## config.mk

```make
export PLATFORM = ihp-sg13g2
export DESIGN_NAME = asic_data_rx
export DESIGN_NICKNAME = d
export VERILOG_FILES = /design/src/rtl/aesop_tkr_pkg.sv /design/src/rtl/asic_rx_fifo.sv /design/src/rtl/asic_data_rx.sv
export SDC_FILE = /design/constraint.sdc
export NUM_CORES = 1
export LEC_CHECK = 0
export BUFFER_PORTS_ARGS = -buffer_cell sg13g2_buf_4
export CAP_MARGIN = 20
export CELL_PAD_IN_SITES_DETAIL_PLACEMENT = 0
export CELL_PAD_IN_SITES_GLOBAL_PLACEMENT = 1
export CORE_MARGIN = 30
export CORE_UTILIZATION = 45
export CTS_CLUSTER_DIAMETER = 120
export DETAILED_ROUTE_END_ITERATION = 6
export GPL_TIMING_DRIVEN = 1
export PLACE_DENSITY = 0.79
export SYNTH_ARGS = -nofsm -noshare
export SYNTH_HDL_FRONTEND = slang
export SYNTH_HIERARCHICAL = 1
export SYNTH_SLANG_ARGS = --single-unit
```

## constraint.sdc

```tcl
create_clock -name SysCLK -period 1.75 [get_ports SysCLK]
set_input_delay 0.525 -clock SysCLK [delete_from_list [all_inputs] [get_ports SysCLK]]
set_output_delay 0.525 -clock SysCLK [all_outputs]
set_load 0.01 [all_outputs]
```

## src/rtl/aesop_tkr_pkg.sv

```systemverilog
// Shared definitions for the AESOP tracker ASIC data receivers: word width,
// header field layout and the receiver state encoding.
package aesop_tkr_pkg;

  localparam int ASIC_WORD_W = 12;

  // Header word: [11:8] chip address, [7:4] cluster count, [3:2] event tag, [1:0] ASIC errors
  localparam int HDR_ADDR_LSB  = 8;
  localparam int HDR_ADDR_W    = 4;
  localparam int HDR_NCLUS_LSB = 4;
  localparam int HDR_NCLUS_W   = 4;
  localparam int HDR_TAG_LSB   = 2;
  localparam int HDR_TAG_W     = 2;
  localparam int HDR_ERR_LSB   = 0;
  localparam int HDR_ERR_W     = 2;

  // Cluster word: [11:6] cluster width minus one, [5:0] first strip
  localparam int CLUS_WIDTH_LSB = 6;
  localparam int CLUS_WIDTH_W   = 6;
  localparam int CLUS_STRIP_LSB = 0;
  localparam int CLUS_STRIP_W   = 6;

  typedef enum logic [1:0] {
    IDLE,
    HDR,
    CLUS
  } asic_rx_state_t;

  // Odd parity: the data bits plus the parity bit must hold an odd number of ones.
  function automatic logic oddParityOk(input logic [ASIC_WORD_W-1:0] word,
                                       input logic                   parBit);
    return ^{word, parBit};
  endfunction

endpackage

```

## src/rtl/asic_rx_fifo.sv

```systemverilog
// Single-clock word FIFO for one ASIC receiver; count-based Full/Valid, head word
// presented from storage so a written word is visible only from the next cycle.
module asic_rx_fifo #(
  parameter int DEPTH  = 64,
  parameter int DATA_W = 12
) (
  input  logic              SysCLK,
  input  logic              ResetN,
  input  logic              WrEn,
  input  logic [DATA_W-1:0] WrData,
  input  logic              RdEn,
  output logic [DATA_W-1:0] Dout,
  output logic              Valid,
  output logic              Full,
  output logic              WrDrop
);

  localparam int PTR_W = $clog2(DEPTH);
  localparam int CNT_W = PTR_W + 1;

  logic [DATA_W-1:0] mem [DEPTH];
  logic [PTR_W-1:0]  wrPtr;
  logic [PTR_W-1:0]  rdPtr;
  logic [CNT_W-1:0]  count;
  logic              push;
  logic              pop;

  // A pop on a full FIFO frees the slot the concurrent write lands in.
  always_comb begin
    Valid  = (count != '0);
    Full   = (count == CNT_W'(DEPTH));
    pop    = RdEn && Valid;
    push   = WrEn && (!Full || pop);
    WrDrop = WrEn && Full && !pop;
    Dout   = Valid ? mem[rdPtr] : '0;
  end

  always_ff @(posedge SysCLK) begin
    if (push) mem[wrPtr] <= WrData;
  end

  always_ff @(posedge SysCLK or negedge ResetN) begin
    if (!ResetN) begin
      wrPtr <= '0;
      rdPtr <= '0;
      count <= '0;
    end else begin
      if (push) wrPtr <= wrPtr + PTR_W'(1);
      if (pop)  rdPtr <= rdPtr + PTR_W'(1);
      case ({push, pop})
        2'b10:   count <= count + CNT_W'(1);
        2'b01:   count <= count - CNT_W'(1);
        default: count <= count;
      endcase
    end
  end

endmodule

```

## src/rtl/asic_data_rx.sv

```systemverilog
// Serial hit-data receiver for one tracker ASIC line: deserializes frames into
// 12-bit words and queues them. Define ASIC_RX_PARITY_EN for per-word odd parity.
module asic_data_rx
  import aesop_tkr_pkg::*;
#(
  parameter int DEPTH = 64
) (
  input  logic                   SysCLK,
  input  logic                   ResetN,
  input  logic                   Enable,
  input  logic                   SerIn,
  input  logic [3:0]             ChipAddr,
  input  logic                   RdEn,
  input  logic                   ClrErr,
  output logic [ASIC_WORD_W-1:0] Dout,
  output logic                   Valid,
  output logic                   Full,
  output logic                   Busy,
  output logic                   FrameDone,
  output logic                   Overflow,
  output logic                   ParErr,
  output logic                   AddrErr
);

`ifdef ASIC_RX_PARITY_EN
  localparam int         SHIFT_W  = ASIC_WORD_W;
  localparam logic [3:0] LAST_BIT = 4'(ASIC_WORD_W);
`else
  localparam int         SHIFT_W  = ASIC_WORD_W - 1;
  localparam logic [3:0] LAST_BIT = 4'(ASIC_WORD_W - 1);
`endif

  asic_rx_state_t         state;
  logic [3:0]             bitCnt;
  logic [HDR_NCLUS_W-1:0] clusLeft;
  logic [HDR_NCLUS_W-1:0] nClus;
  logic [SHIFT_W-1:0]     shiftReg;
  logic [ASIC_WORD_W-1:0] wordNow;
  logic [ASIC_WORD_W-1:0] wrData_p0;
  logic                   wrEn_p0;
  logic                   wordEnd;
  logic                   hdrEnd;
  logic                   doShift;
  logic                   addrBad;
  logic                   wrDrop;

  // Without parity the last data bit is taken straight from SerIn so the word is
  // complete on the edge that samples it; with parity that edge samples the parity bit.
  always_comb begin
`ifdef ASIC_RX_PARITY_EN
    wordNow = shiftReg;
    doShift = (bitCnt != LAST_BIT);
`else
    wordNow = {shiftReg, SerIn};
    doShift = 1'b1;
`endif
    wordEnd = (state != IDLE) && (bitCnt == LAST_BIT);
    hdrEnd  = (state == HDR) && wordEnd;
    nClus   = wordNow[HDR_NCLUS_LSB +: HDR_NCLUS_W];
    addrBad = hdrEnd && (wordNow[HDR_ADDR_LSB +: HDR_ADDR_W] != ChipAddr);
  end

  assign Busy = (state != IDLE);

  always_ff @(posedge SysCLK) begin
    if (doShift) shiftReg <= {shiftReg[SHIFT_W-2:0], SerIn};
    if (wordEnd) wrData_p0 <= wordNow;
  end

  always_ff @(posedge SysCLK or negedge ResetN) begin
    if (!ResetN) begin
      state     <= IDLE;
      bitCnt    <= '0;
      clusLeft  <= '0;
      wrEn_p0   <= 1'b0;
      FrameDone <= 1'b0;
      AddrErr   <= 1'b0;
    end else begin
      wrEn_p0   <= wordEnd;
      FrameDone <= 1'b0;
      AddrErr   <= addrBad | (AddrErr & ~ClrErr);
      case (state)
        IDLE: begin
          bitCnt <= '0;
          if (SerIn && Enable) state <= HDR;
        end
        HDR: begin
          if (wordEnd) begin
            bitCnt   <= '0;
            clusLeft <= nClus;
            if (nClus == '0) begin
              state     <= IDLE;
              FrameDone <= 1'b1;
            end else begin
              state <= CLUS;
            end
          end else begin
            bitCnt <= bitCnt + 4'd1;
          end
        end
        CLUS: begin
          if (wordEnd) begin
            bitCnt   <= '0;
            clusLeft <= clusLeft - 4'd1;
            if (clusLeft == 4'd1) begin
              state     <= IDLE;
              FrameDone <= 1'b1;
            end
          end else begin
            bitCnt <= bitCnt + 4'd1;
          end
        end
        default: begin
          state  <= IDLE;
          bitCnt <= '0;
        end
      endcase
    end
  end

  // ---- stage p0 -> FIFO: captured word enters storage one cycle after capture
  asic_rx_fifo #(
    .DEPTH  (DEPTH),
    .DATA_W (ASIC_WORD_W)
  ) u_fifo (
    .SysCLK (SysCLK),
    .ResetN (ResetN),
    .WrEn   (wrEn_p0),
    .WrData (wrData_p0),
    .RdEn   (RdEn),
    .Dout   (Dout),
    .Valid  (Valid),
    .Full   (Full),
    .WrDrop (wrDrop)
  );

  always_ff @(posedge SysCLK or negedge ResetN) begin
    if (!ResetN) Overflow <= 1'b0;
    else         Overflow <= wrDrop | (Overflow & ~ClrErr);
  end

`ifdef ASIC_RX_PARITY_EN
  always_ff @(posedge SysCLK or negedge ResetN) begin
    if (!ResetN) ParErr <= 1'b0;
    else         ParErr <= (wordEnd && !oddParityOk(shiftReg, SerIn)) | (ParErr & ~ClrErr);
  end
`else
  assign ParErr = 1'b0;
`endif

endmodule

```

After elaboration in Yosys (flattened, before gate mapping)
Memories as Yosys holds them, arrays and structs flattened.
Index checks and enable logic that the tools add are counted.
{"block": "totals", "register_bits": 56, "ram_bits": 768, "inputBits": 10, "out_inout_bits": 19, "elab_cells": 76, "n_memories": 1}
{"block": "classes", "addsub": 6, "eq_ne": 12, "muxes": 20, "bitwise": 5, "reduce_logical": 20}
{"name": "u_fifo.mem", "depth": 64, "word_bits": 12, "read_ports": 1, "rd_ports_with_merged_regs": 0, "wr": 1, "line": "asic_rx_fifo.sv:21", "source": "logic [DATA_W-1:0] mem [DEPTH];"}
{"operator": "4-bit 2-to-1 mux", "n": 4}
{"operator": "7-bit case mux with 2 select lines", "n": 1}
{"operator": "6-bit by 1-bit adder with 6-bit output, second input constant", "n": 2}
{"operator": "12-bit 2-to-1 mux", "n": 1}
{"operator": "2-bit 2-to-1 mux", "n": 5}
{"operator": "1-bit logical AND", "n": 8}
{"operator": "2-bit != test, second input constant", "n": 4}
{"operator": "4-bit case mux with 2 select lines", "n": 1}
{"operator": "7-bit by 1-bit adder with 7-bit output, second input constant", "n": 1}
{"operator": "7-bit == test, second input constant", "n": 1}
{"operator": "7-bit nonzero test", "n": 1}
{"operator": "7-bit by 1-bit subtractor with 7-bit output, second input constant", "n": 1}
{"operator": "1-bit 2-to-1 mux", "n": 6}
{"operator": "2-bit case mux with 3 select lines", "n": 1}
{"operator": "2-bit nonzero test", "n": 3}
{"operator": "4-bit by 1-bit adder with 4-bit output, second input constant", "n": 1}
{"operator": "2-bit by 1-bit == test with 1-bit output, second input constant", "n": 2}
{"operator": "2-bit == test, second input constant", "n": 2}
{"operator": "4-bit by 1-bit == test with 1-bit output, second input constant", "n": 1}
{"operator": "4-bit == test, second input constant", "n": 1}
{"operator": "4-bit zero test", "n": 1}
{"operator": "4-bit != test", "n": 1}
{"operator": "4-bit AND reduction", "n": 1}
{"operator": "4-bit by 1-bit subtractor with 4-bit output, second input constant", "n": 1}
{"operator": "9 further kinds", "n": 12}

Logic depth before layout (Yosys ltp)
Gate-level depths: netlist of run 1.
{"block": "logic_depth", "depth_word": 6, "ltp_mapped": 12, "ltp_nobuf": 8}

Modules after synthesis
The synthesis of run 1 kept the hierarchy.
{"module": "asic_rx_fifo", "instances": 1, "cells_per_inst": 2551, "area_per_inst_um2": 68572.0, "seq_area_each_um2": 38554.2}
{"module": "asic_data_rx", "instances": 1, "cells_per_inst": 116, "area_per_inst_um2": 2708.9, "seq_area_each_um2": 1812.6}

Worst setup path after synthesis of run 1
OpenSTA, ideal clock, no wires.
{"block": "synth_timing", "path_type": "flip-flop to output port", "startpoint": "register u_fifo.rdPtr[0]", "endpoint": "output Dout[10]", "arrival_ns": 1.265, "required_time_ns": 1.225, "path_slack_ns": -0.040, "path_stages_with_launch": 9, "n_path_buf": 4, "cell_sequence": "dfrbpq_1 -> buf_2 -> buf_4 -> buf_4 -> buf_4 -> mux4_1 -> mux4_1 -> nand3_1 -> nand3_1"}
{"block": "synth_via", "elab_chain_cells": 2}
{"element": "start, declared", "line": "asic_rx_fifo.sv:23", "source": "logic [PTR_W-1:0] rdPtr;"}
{"element": "start signal, assigned", "line": "asic_rx_fifo.sv:49", "source": "if (pop) rdPtr <= rdPtr + PTR_W'(1);"}
{"element": "memory 64 x 12 bit"}
{"element": "12-bit 2-to-1 mux", "line": "asic_rx_fifo.sv:35", "source": "Dout = Valid ? mem[rdPtr] : '0;"}
{"element": "end, declared", "line": "asic_data_rx.sv:15", "source": "output logic [ASIC_WORD_W-1:0] Dout,"}
Every way passes these cells.

Final worst setup path of run 1
{"block": "layout_timing", "startpoint": "register u_fifo.rdPtr[0]", "endpoint": "output Dout[2]"}
The elaborated chain is that of the path after synthesis.

==> impl_metrics.py, run 1 <==
metrics = {
    "critical_path": {
        "crit_type": "reg2out",
        "cp_slowest_cell": "dfrbpq_2",
        "path_buf_inv": 6,
        "crit_fanout": 6,
        "required_ps": 1220,
        "cp_cell_sequence": "buf_8, buf_16, buf_16, buf_1, buf_8, o21ai_1, a221oi_1, a221oi_1, a21o_1, a221oi_1, buf_4",
        "start_kind": "flop",
        "crit_path_frequent_cell": "a221oi_1",
        "critPathMaxStageDelay_ps": 220,
        "cp.arrival_ps": 2110,
        "worstSetupEndpointType": "output port",
        "cp_top_family": "compound AO/OA/AOI/OAI gates",
    },
    "sta": {
        "setup_viol": 13,
        "relSlewSlack": 0.820,
        "whs_ps": 206,
        "worstMarginPinSlew_ps": 450,
        "drv_fanout": 1,
        "fin_crit_sh": 1.51,
        "rsz0062_at_grt": "yes",
        "max_freq_mhz": 379,
        "worst_slack_ps": -885,
        "fin_skew_ps": 12.1,
        "drv_slew": 0,
        "fin_crit_ps": 2640,
        "hold_violations": 0,
    },
    "clocking": {
        "root_buffer": "buf_16",
        "cts_tree": "done",
        "cts_hold_buffers": 0,
        "clkSinkCount": 824,
        "cts_buffer_depth": 3,
        "clkLatencyLatePin_ps": 360,
        "path_clk_slew_ps": 20,
        "htree_levels": 4,
        "cts_buffers": 120,
    },
    "run_status": {
        "status": "finished, violations left",
        "violations": "fanout limit, setup timing",
    },
    "routing": {
        "first_pass_iters": 5,
        "via_per_inst": 5.90,
        "drc": 0,
        "drt-initial-drc-count": 1135,
        "routedWlPerCell_um": 35.4,
        "postRouteWirelength_mm": 143,
        "wl_metal3_mm": 65.7,
        "wl_metal2_mm": 75.1,
        "dr_wl_metal4_mm": 2.31,
        "ant_nets": 0,
        "vias": 23900,
    },
    "cells_and_area": {
        "final_core_utilization": 0.564,
        "nets": 4046,
        "drive_above_1_share": 0.161,
        "final_cell_area_um2": 89000,
        "antenna_cells": 0,
        "final_cells": 4043,
        "area_growth_syn_to_layout_pct": 24.8,
    },
    "placement": {
        "io_buffers": 27,
        "dp.cells": 3884,
        "hpwl_mm": 109,
        "placed_cell_area_um2": 81500,
        "place.gp.congestion": 0.477,
    },
    "power": {
        "power_density_nw_per_um2": 676,
        "power_leakage_uw": 5.00,
        "peakVddDrop_uv": 9270,
    },
    "floorplanning": {
        "io_pins": 29,
        "num_tap_cells": 0,
        "chipHeight_um": 458,
        "initial_core_util": 0.452,
        "num_rows": 105,
        "die-area_um2": 210000,
        "die_x_um": 458,
        "coreArea_um2": 158000,
    },
    "global_route": {
        "antenna_found_initial": 0,
        "track_usage": 0.0875,
        "grt_first_pass_wirelength_mm": 208,
        "grt_max_degree": 17,
        "overflow": 0,
        "grt_pass1_vias": 26100,
    },
    "synth": {
        "synthTopCellsByArea": "dfrbpq_1 57%, mux2_1 20%, mux4_1 9.0%",
        "syn_inst": 2667,
        "synth_cell_types": 45,
        "avgSynthCellArea_um2": 26.7,
        "synth_area_leader_cell": "dfrbpq_1",
        "yosysTopAreaCellShare": 0.566,
        "ys_seq_area_frac": 0.566,
        "synth_warnings": 4,
        "synth-seq-cells": 824,
        "ys.flop_type": "dfrbpq_1",
        "syn_area_um2": 71300,
    },
    "worst_hold_path": {
        "hp-class": "reg2reg",
    },
    "flow_run": {
        "cap_violations": 0,
    },
}
-- layout by cell type (no fill, tap or decap), drive strengths merged --
cell / n
and2: 11
nand4: 4
nand3: 22
xor2: 8
nor2: 85
nor4: 6
a22oi: 39
buf: 879
mux2: 796
nor2b: 25
or3: 6
xnor2: 15
mux4: 168
and3: 2
o21ai: 106
a21o: 6
nand2: 36
a21oi: 24
tielo: 1
nand3b: 1
nand2b: 94
tiehi: 791
or2: 14
and4: 2
nor3: 15
or4: 2
dfrbpq: 824
a221oi: 44
inv: 17
-- worst paths after layout --
path | start | to | slack (ps) | cells after the start
worst max-delay path | u_fifo/rdPtr[0]$_DFFE_PN0P_ | Dout[2] | -890 | 11
worst min-delay path | shiftReg[2]$_DFF_P_ | shiftReg[3]$_DFF_P_ | 210 | 0
worst max register to register | u_fifo/count[0]$_DFFE_PN0P_ | u_fifo/mem[43][0]$_DFFE_PP_ | 50 | 11
worst min register to register | shiftReg[2]$_DFF_P_ | shiftReg[3]$_DFF_P_ | 210 | 0
max in group asynchronous | ResetN | u_fifo/rdPtr[0]$_DFFE_PN0P_ | 940 | 2
min in group asynchronous | ResetN | u_fifo/count[0]$_DFFE_PN0P_ | 450 | 1
-- stage by stage --
step                      setup TNS, ps  power (uW)  setup slack (ps)
after detailed placement         -11200       42500              -784
after global placement            -8070       42300              -778
final                             -9900       60100              -885
after global routing             -12990       61900             -1060
after floorplan                       0       36200              13.9
after CTS                        -10710       59900              -963
-- state kept, by name, indices dropped and copies added, names as in the netlist --
name / flops
Overflow: 1
wrData_p0: 12
u_fifo/rdPtr: 6
clusLeft: 4
state: 2
AddrErr: 1
u_fifo/count: 7
u_fifo/mem: 768
wrEn_p0: 1
shiftReg: 11
bitCnt: 4
FrameDone: 1
u_fifo/wrPtr: 6
-- worst reg2reg max path: stages (launching register included) --
cell,delay [ps]
dfrbpq_2,190
buf_8,90
nor4_2,140
nand4_1,190
buf_2,130
o21ai_1,130
buf_8,130
nand2b_2,140
buf_1,100
nor2_2,60
buf_8,140
mux2_1,140
-- cell type report --
cell class | instances | area [um2]
fill | 7754 | 68800
sequential | 824 | 40400
multi-input combinational | 1531 | 26700
timing repair buffer | 750 | 10200
clock buffer | 129 | 5850
tie | 792 | 5750
inverter | 17 | 99.8
-- cell families after synthesis --
kind of cell    after synthesis  synth area share
compound gates              219            0.0326
xor+xnor                     23           0.00468
buf+inv                     309            0.0603
flops                       824             0.566
mux                         964             0.293
other cells                   3          0.000305
simple gates                325            0.0428
-- what timing repair did --
action | 4_1_cts | 5_1_grt
setup buffers | 23 | 13
gates resized for setup | 116 | 42
setup endpoints to repair | 159 | 109
pin swaps | 61 | 43
-- report_power, final --
group	switching, uW	internal [uW]
combinational	7690	9390
sequential	454	26300
clock	5610	10700
total	13800	46400
-- cells in the mapped netlist, drive strengths merged (4+ instances only) --
library cell and number:
xor2 8, nand2b 94, inv 17, or3 6, or2 14, nand3 22
nor3 15, a22oi 39, nor2b 25, a21oi 24, nor2 85, and2 11
mux4 168, buf 292, dfrbpq 824, o21ai 106, nor4 6, xnor2 15
nand4 4, nand2 36, a21o 6, a221oi 44, mux2 796
-- per-layer routing --
| layer | share of wire | up-vias | global-route usage |
|---|---|---|---|
| Metal2 | 0.52 | 11100 | 0.207 |
| Metal3 | 0.46 | 260 | 0.147 |
| Metal4 | 0.016 | 5 | 0.00145 |
| Metal1 | - | 12500 | - |
| Metal5 | 0.00019 | - | 0 |
(Power assumes the default switching activity.)
==> inputs of run 2 (changes only) <==
--- a/config.mk
+++ b/config.mk
@@ -10,11 +10,11 @@
 export CELL_PAD_IN_SITES_DETAIL_PLACEMENT = 0
 export CELL_PAD_IN_SITES_GLOBAL_PLACEMENT = 1
 export CORE_MARGIN = 30
-export CORE_UTILIZATION = 45
+export CORE_UTILIZATION = 35
 export CTS_CLUSTER_DIAMETER = 120
 export DETAILED_ROUTE_END_ITERATION = 6
 export GPL_TIMING_DRIVEN = 1
-export PLACE_DENSITY = 0.79
+export PLACE_DENSITY = 0.65
 export SYNTH_ARGS = -nofsm -noshare
 export SYNTH_HDL_FRONTEND = slang
 export SYNTH_HIERARCHICAL = 1
==> run 2 against run 1 <==
Effect of this change:
- the flow still finishes with violations (fanout limit, setup timing)
- maximum frequency shrank 0.23%
- non-clock buffer count grew 130
- utilization shrank 12 points
- clock power is essentially flat
- routed wire length grew 4.7%
- sequential share of layout area shrank 0.58 points
- die area grew 25%
- sequential power is essentially flat
- critical path depth is the same
- via count grew 0.50%
- hold slack gained 1.8 ps
- largest cell class unchanged
- highest routed layer is now Metal4
==> impl_metrics.py, run 2 (synthesis results as in run 1) <==
metrics = {
    "routing": {
        "drt-initial-drc-count": 1019,
        "postRouteWirelength_mm": 150,
        "routedWlPerCell_um": 35.9,
        "wl_metal3_mm": 69.1,
        "drc": 0,
        "via_per_inst": 5.75,
        "wl_metal2_mm": 78.7,
        "first_pass_iters": 4,
        "dr_wl_metal4_mm": 2.18,
        "vias": 24000,
        "ant_nets": 0,
    },
    "critical_path": {
        "crit_type": "reg2out",
        "path_depth": 11,
        "worstSetupEndpointType": "output port",
        "cp_cell_sequence": "buf_8, buf_8, buf_8, buf_2, buf_2, mux4_1, a221oi_1, a21o_1, a221oi_1, buf_2, buf_4",
        "critPathMaxStageDelay_ps": 330,
        "cp_slowest_cell": "a221oi_1",
        "cp.arrival_ps": 2120,
        "start_kind": "flop",
        "ff2ff_path_depth": 12,
        "crit_fanout": 8,
        "path_buf_inv": 7,
        "required_ps": 1220,
        "cp_top_family": "buffers and inverters",
    },
    "sta": {
        "worst_slack_ps": -891,
        "fin_crit_sh": 1.51,
        "hold_violations": 0,
        "max_freq_mhz": 379,
        "drv_fanout": 1,
        "setup_viol": 14,
        "relSlewSlack": 0.801,
        "fin_crit_ps": 2640,
        "fin_tns_setup_ps": -9440,
        "drv_slew": 0,
        "fin_skew_ps": 11.3,
        "rsz0062_at_grt": "yes",
        "worstMarginPinSlew_ps": 500,
    },
    "cells_and_area": {
        "antenna_cells": 0,
        "layout_common_cells": "819 x dfrbpq_1, 791 x tiehi, 768 x mux2_1, 462 x buf_1, 210 x buf_8",
        "regMostFlops": "u_fifo/mem",
        "area_growth_syn_to_layout_pct": 26.4,
        "nets": 4176,
        "drive_above_1_share": 0.162,
        "final_core_utilization": 0.445,
        "largest_register_ffs": 768,
        "biggestRegsByFlops": "u_fifo/mem: 768 flops, wrData_p0: 12 flops, shiftReg: 11 flops",
        "final_cells": 4173,
        "mostFrequentLayoutCell": "dfrbpq_1",
    },
    "clocking": {
        "root_buffer": "buf_16",
        "cts_tree": "done",
        "htree_levels": 4,
        "cts_buffer_depth": 3,
        "path_clk_slew_ps": 30,
        "clkLatencyLatePin_ps": 370,
        "clkSinkCount": 824,
        "cts_hold_buffers": 0,
        "cts_buffers": 120,
    },
    "flow_run": {
        "cap_violations": 0,
    },
    "power": {
        "power_density_nw_per_um2": 663,
        "power_leakage_uw": 7.73,
        "p_int_uw": 45900,
        "power.share.clock": 0.274,
        "power_frac_comb": 0.277,
        "switching_share": 0.231,
        "finalPower_uw": 59800,
        "p_switching_uw": 13800,
        "peakVddDrop_uv": 11100,
        "seqPwrFrac": 0.449,
    },
    "global_route": {
        "grt_first_pass_wirelength_mm": 215,
        "grt_max_degree": 17,
        "antenna_found_initial": 1,
        "overflow": 0,
        "track_usage": 0.0727,
        "grt_pass1_vias": 26300,
    },
    "floorplanning": {
        "chipHeight_um": 511,
        "num_tap_cells": 0,
        "coreArea_um2": 203000,
        "die-area_um2": 261000,
        "die_x_um": 511,
        "num_rows": 119,
        "io_pins": 29,
        "initial_core_util": 0.352,
    },
    "run_status": {
        "status": "finished, violations left",
        "violations": "fanout limit, setup timing",
    },
    "placement": {
        "place.gp.congestion": 0.464,
        "hpwl_mm": 113,
        "pre_cts_ws_ps": -966,
        "io_buffers": 27,
        "dp.cells": 3961,
    },
    "worst_hold_path": {
        "hp-class": "reg2reg",
        "whs_path_depth": 0,
    },
}
run 2: cell count changes in the layout (fill, tap and decap cells not counted), moves of 3 or more:
cell,change
buf_16,-11
buf_4,-19
buf_2,+7
mux2_1,-3
a21oi_2,-3
mux2_2,+3
a21oi_1,+3
buf_8,+46
buf_1,+107
run 2: area by class of cell:
type / instances / area, um2
clock buffer: 129 / 5850
fill: 11400 / 113000
inverter: 17 / 105
multi-input combinational: 1531 / 26700
sequential: 824 / 40400
tie: 792 / 5750
timing repair buffer: 880 / 11300
run 2: per-layer routing:
metal | up-vias | GRT usage | share of wire
Metal4 | 0 | 0.00135 | 0.015
Metal2 | 11000 | 0.170 | 0.52
Metal1 | 12800 | - | -
Metal3 | 208 | 0.124 | 0.46
Metal5 | - | 0 | 0
run 2: path summary, 6_finish.rpt:
| path | startpoint | to | slack, ps |
|---|---|---|---|
| worst min register to register | shiftReg[1]$_DFF_P_ | shiftReg[2]$_DFF_P_ | 210 |
| max in group asynchronous | ResetN | u_fifo/rdPtr[3]$_DFFE_PN0P_ | 970 |
| min in group asynchronous | ResetN | FrameDone$_DFF_PN0_ | 470 |
| worst min-delay path | shiftReg[1]$_DFF_P_ | shiftReg[2]$_DFF_P_ | 210 |
| worst max register to register | u_fifo/count[0]$_DFFE_PN0P_ | u_fifo/mem[25][11]$_DFFE_PP_ | 0 |
| worst max-delay path | u_fifo/rdPtr[0]$_DFFE_PN0P_ | Dout[6] | -890 |
run 2: power groups by stage:
| stage | combinational (uW) | clock [uW] | sequential, uW |
|---|---|---|---|
| 2_1_floorplan | 9600 | 0 | 26600 |
| 3_3_place_gp | 16000 | 0 | 27000 |
| 3_5_place_dp | 16000 | 0 | 27000 |
| 4_1_cts | 16500 | 16600 | 26900 |
| 5_1_grt | 17700 | 17200 | 26900 |
| 6_report | 16500 | 16400 | 26800 |
run 2: what timing repair did:
| item | CTS | global route |
|---|---|---|
| pin swaps | 39 | 61 |
| setup endpoints to repair | 423 | 691 |
| setup buffers | 23 | 68 |
| hold endpoints to repair | 0 | 0 |
| resized for setup | 67 | 159 |
run 2: stage by stage:
step | instance area, um2 | hold WS (ps)
after floorplan | 77000 | 193
after global placement | 82100 | 195
after detailed placement | 82100 | 202
after CTS | 88500 | 156
after global routing | 90100 | 143
final | 90100 | 208
run 2: worst register-to-register path: cells and delay by family, from the launching register on:
kind / cells / stage delay (ps)
simple gates: 4 / 590
compound gates: 1 / 120
buf+inv: 6 / 580
mux: 1 / 160
flops: 1 / 180
==> inputs of run 3 (changes only) <==
--- a/config.mk
+++ b/config.mk
@@ -14,6 +14,7 @@
 export CTS_CLUSTER_DIAMETER = 120
 export DETAILED_ROUTE_END_ITERATION = 6
 export GPL_TIMING_DRIVEN = 1
+export MAX_ROUTING_LAYER = Metal4
 export PLACE_DENSITY = 0.65
 export SYNTH_ARGS = -nofsm -noshare
 export SYNTH_HDL_FRONTEND = slang
==> run 3 against run 2 <==
Effect of this change:
- the run still ends with fanout limit, setup timing unresolved
- die area unchanged
- critical path depth up 2
- hold slack about the same
- combinational power about the same
- utilization about the same
- flip-flop and latch count unchanged
- register-to-register slack about the same
- first-iteration DRC count down 12%
- highest routed layer unchanged
- routed wire length about the same
- clock power about the same
==> impl_metrics.py, run 3 (synthesis results as in run 1) <==
metrics = {
    "clocking": {
        "cts_buffer_depth": 3,
        "cts_buffers": 120,
        "htree_levels": 4,
        "root_buffer": "buf_16",
        "path_clk_slew_ps": 30,
        "clkSinkCount": 824,
        "cts_tree": "done",
        "clkLatencyLatePin_ps": 370,
        "cts_hold_buffers": 0,
    },
    "sta": {
        "fin_skew_ps": 11.8,
        "worst_slack_ps": -859,
        "worstMarginPinSlew_ps": 497,
        "drv_fanout": 2,
        "max_freq_mhz": 383,
        "drv_slew": 0,
        "setup_viol": 35,
        "hold_violations": 0,
        "relSlewSlack": 0.802,
        "fin_crit_ps": 2610,
        "rsz0062_at_grt": "yes",
        "fin_crit_sh": 1.49,
        "fin_tns_setup_ps": -9600,
    },
    "cells_and_area": {
        "biggestRegsByFlops": "u_fifo/mem: 768 flops, wrData_p0: 12 flops, shiftReg: 11 flops",
        "nets": 4173,
        "area_growth_syn_to_layout_pct": 26.5,
        "layout_common_cells": "819 x dfrbpq_1, 791 x tiehi, 768 x mux2_1, 461 x buf_1, 208 x buf_8",
        "regMostFlops": "u_fifo/mem",
        "final_core_utilization": 0.445,
        "final_cell_area_um2": 90100,
        "mostFrequentLayoutCell": "dfrbpq_1",
        "final_cells": 4171,
        "drive_above_1_share": 0.161,
        "largest_register_ffs": 768,
    },
    "power": {
        "switching_share": 0.231,
        "p_int_uw": 45900,
        "power_leakage_uw": 7.73,
        "power_frac_comb": 0.276,
        "peakVddDrop_uv": 11200,
        "p_switching_uw": 13800,
        "power.share.clock": 0.274,
        "seqPwrFrac": 0.449,
        "power_density_nw_per_um2": 663,
    },
    "floorplanning": {
        "die_x_um": 511,
        "initial_core_util": 0.352,
        "chipHeight_um": 511,
        "die-area_um2": 261000,
        "io_pins": 29,
        "num_tap_cells": 0,
        "coreArea_um2": 203000,
        "num_rows": 119,
    },
    "routing": {
        "routedWlPerCell_um": 36.0,
        "drt-initial-drc-count": 894,
        "first_pass_iters": 5,
        "wl_metal3_mm": 69.3,
        "drc": 0,
        "dr_wl_metal4_mm": 2.13,
        "ant_nets": 0,
        "via_per_inst": 5.76,
        "postRouteWirelength_mm": 150,
        "wl_metal2_mm": 78.6,
        "vias": 24000,
    },
    "critical_path": {
        "required_ps": 1220,
        "reg2reg_setup_slack_ps": -10,
        "crit_type": "reg2out",
        "crit_fanout": 8,
        "r2r_start": "u_fifo/count[0]$_DFFE_PN0P_",
        "reg2reg_to": "u_fifo/mem[25][4]$_DFFE_PP_",
        "cp.arrival_ps": 2080,
        "start_kind": "flop",
        "worstSetupEndpointType": "output port",
        "ff2ff_path_depth": 12,
    },
    "worst_hold_path": {
        "min_from": "shiftReg[1]$_DFF_P_",
        "whs_path_depth": 0,
        "hp-class": "reg2reg",
        "min_to": "shiftReg[2]$_DFF_P_",
    },
    "global_route": {
        "grt_max_degree": 17,
        "grt_pass1_vias": 26400,
        "overflow": 0,
        "track_usage": 0.100,
        "antenna_found_initial": 1,
        "grt_first_pass_wirelength_mm": 215,
    },
    "placement": {
        "io_buffers": 27,
        "dp.cells": 3961,
        "place.gp.congestion": 0.569,
        "hpwl_mm": 113,
        "placed_cell_area_um2": 82100,
        "pre_cts_ws_ps": -966,
    },
    "run_status": {
        "status": "finished, violations left",
        "violations": "fanout limit, setup timing",
    },
    "flow_run": {
        "cap_violations": 0,
    },
}
==> run 3: through the flow <==
step                total power, uW  hold WS [ps]
global route                  61800           139
detailed placement            43000           202
global placement              43000           195
floorplan                     36200           193
finish                        59700           208
CTS                           59900           156
==> run 3: timing repair <==
item	CTS	global route
setup endpoints to repair	423	720
pin swaps	39	58
setup buffers	23	65
hold endpoints to repair	0	0
resized for setup	67	159
==> run 3: power groups by stage <==
stage	Combinational, uW	Clock [uW]	Sequential [uW]
after global placement	16000	0	27000
after global routing	17700	17200	26900
after CTS	16500	16600	26900
after detailed placement	16000	0	27000
after floorplan	9600	0	26600
final	16500	16400	26800
==> run 3: worst max path at each step <==
stage | end | slack, ps | from
floorplan | Dout[9] | 10 | u_fifo/rdPtr[0]$_DFFE_PN0P_
global placement | Dout[10] | -690 | u_fifo/count[0]$_DFFE_PN0P_
detailed placement | Dout[10] | -970 | u_fifo/rdPtr[0]$_DFFE_PN0P_
CTS | Dout[4] | -1010 | u_fifo/rdPtr[0]$_DFFE_PN0P_
global route | Dout[7] | -1100 | u_fifo/rdPtr[0]$_DFFE_PN0P_
finish | Dout[4] | -860 | u_fifo/rdPtr[0]$_DFFE_PN0P_
==> run 3: critical path, stage by stage, from the launching register on <==
cell and delay (ps):
dfrbpq_2 200, buf_8 110, buf_16 90, buf_8 80
mux4_1 270, mux2_1 140, nor3_1 100, nor2_1 60
buf_2 100, o21ai_1 110, buf_4 180, a221oi_1 60
buf_2 130, buf_8 80
==> run 3: cell type report <==
cell class,instances,area [um2]
sequential,824,40400
timing repair buffer,877,11400
fill,11400,113000
antenna,1,5.44
inverter,17,105
multi-input combinational,1531,26700
clock buffer,129,5850
tie,792,5750
==> run 3: routing by layer <==
layer / global-route usage / share of wire
Metal5: - / 0
Metal4: 0.00138 / 0.014
Metal3: 0.124 / 0.46
Metal2: 0.170 / 0.52
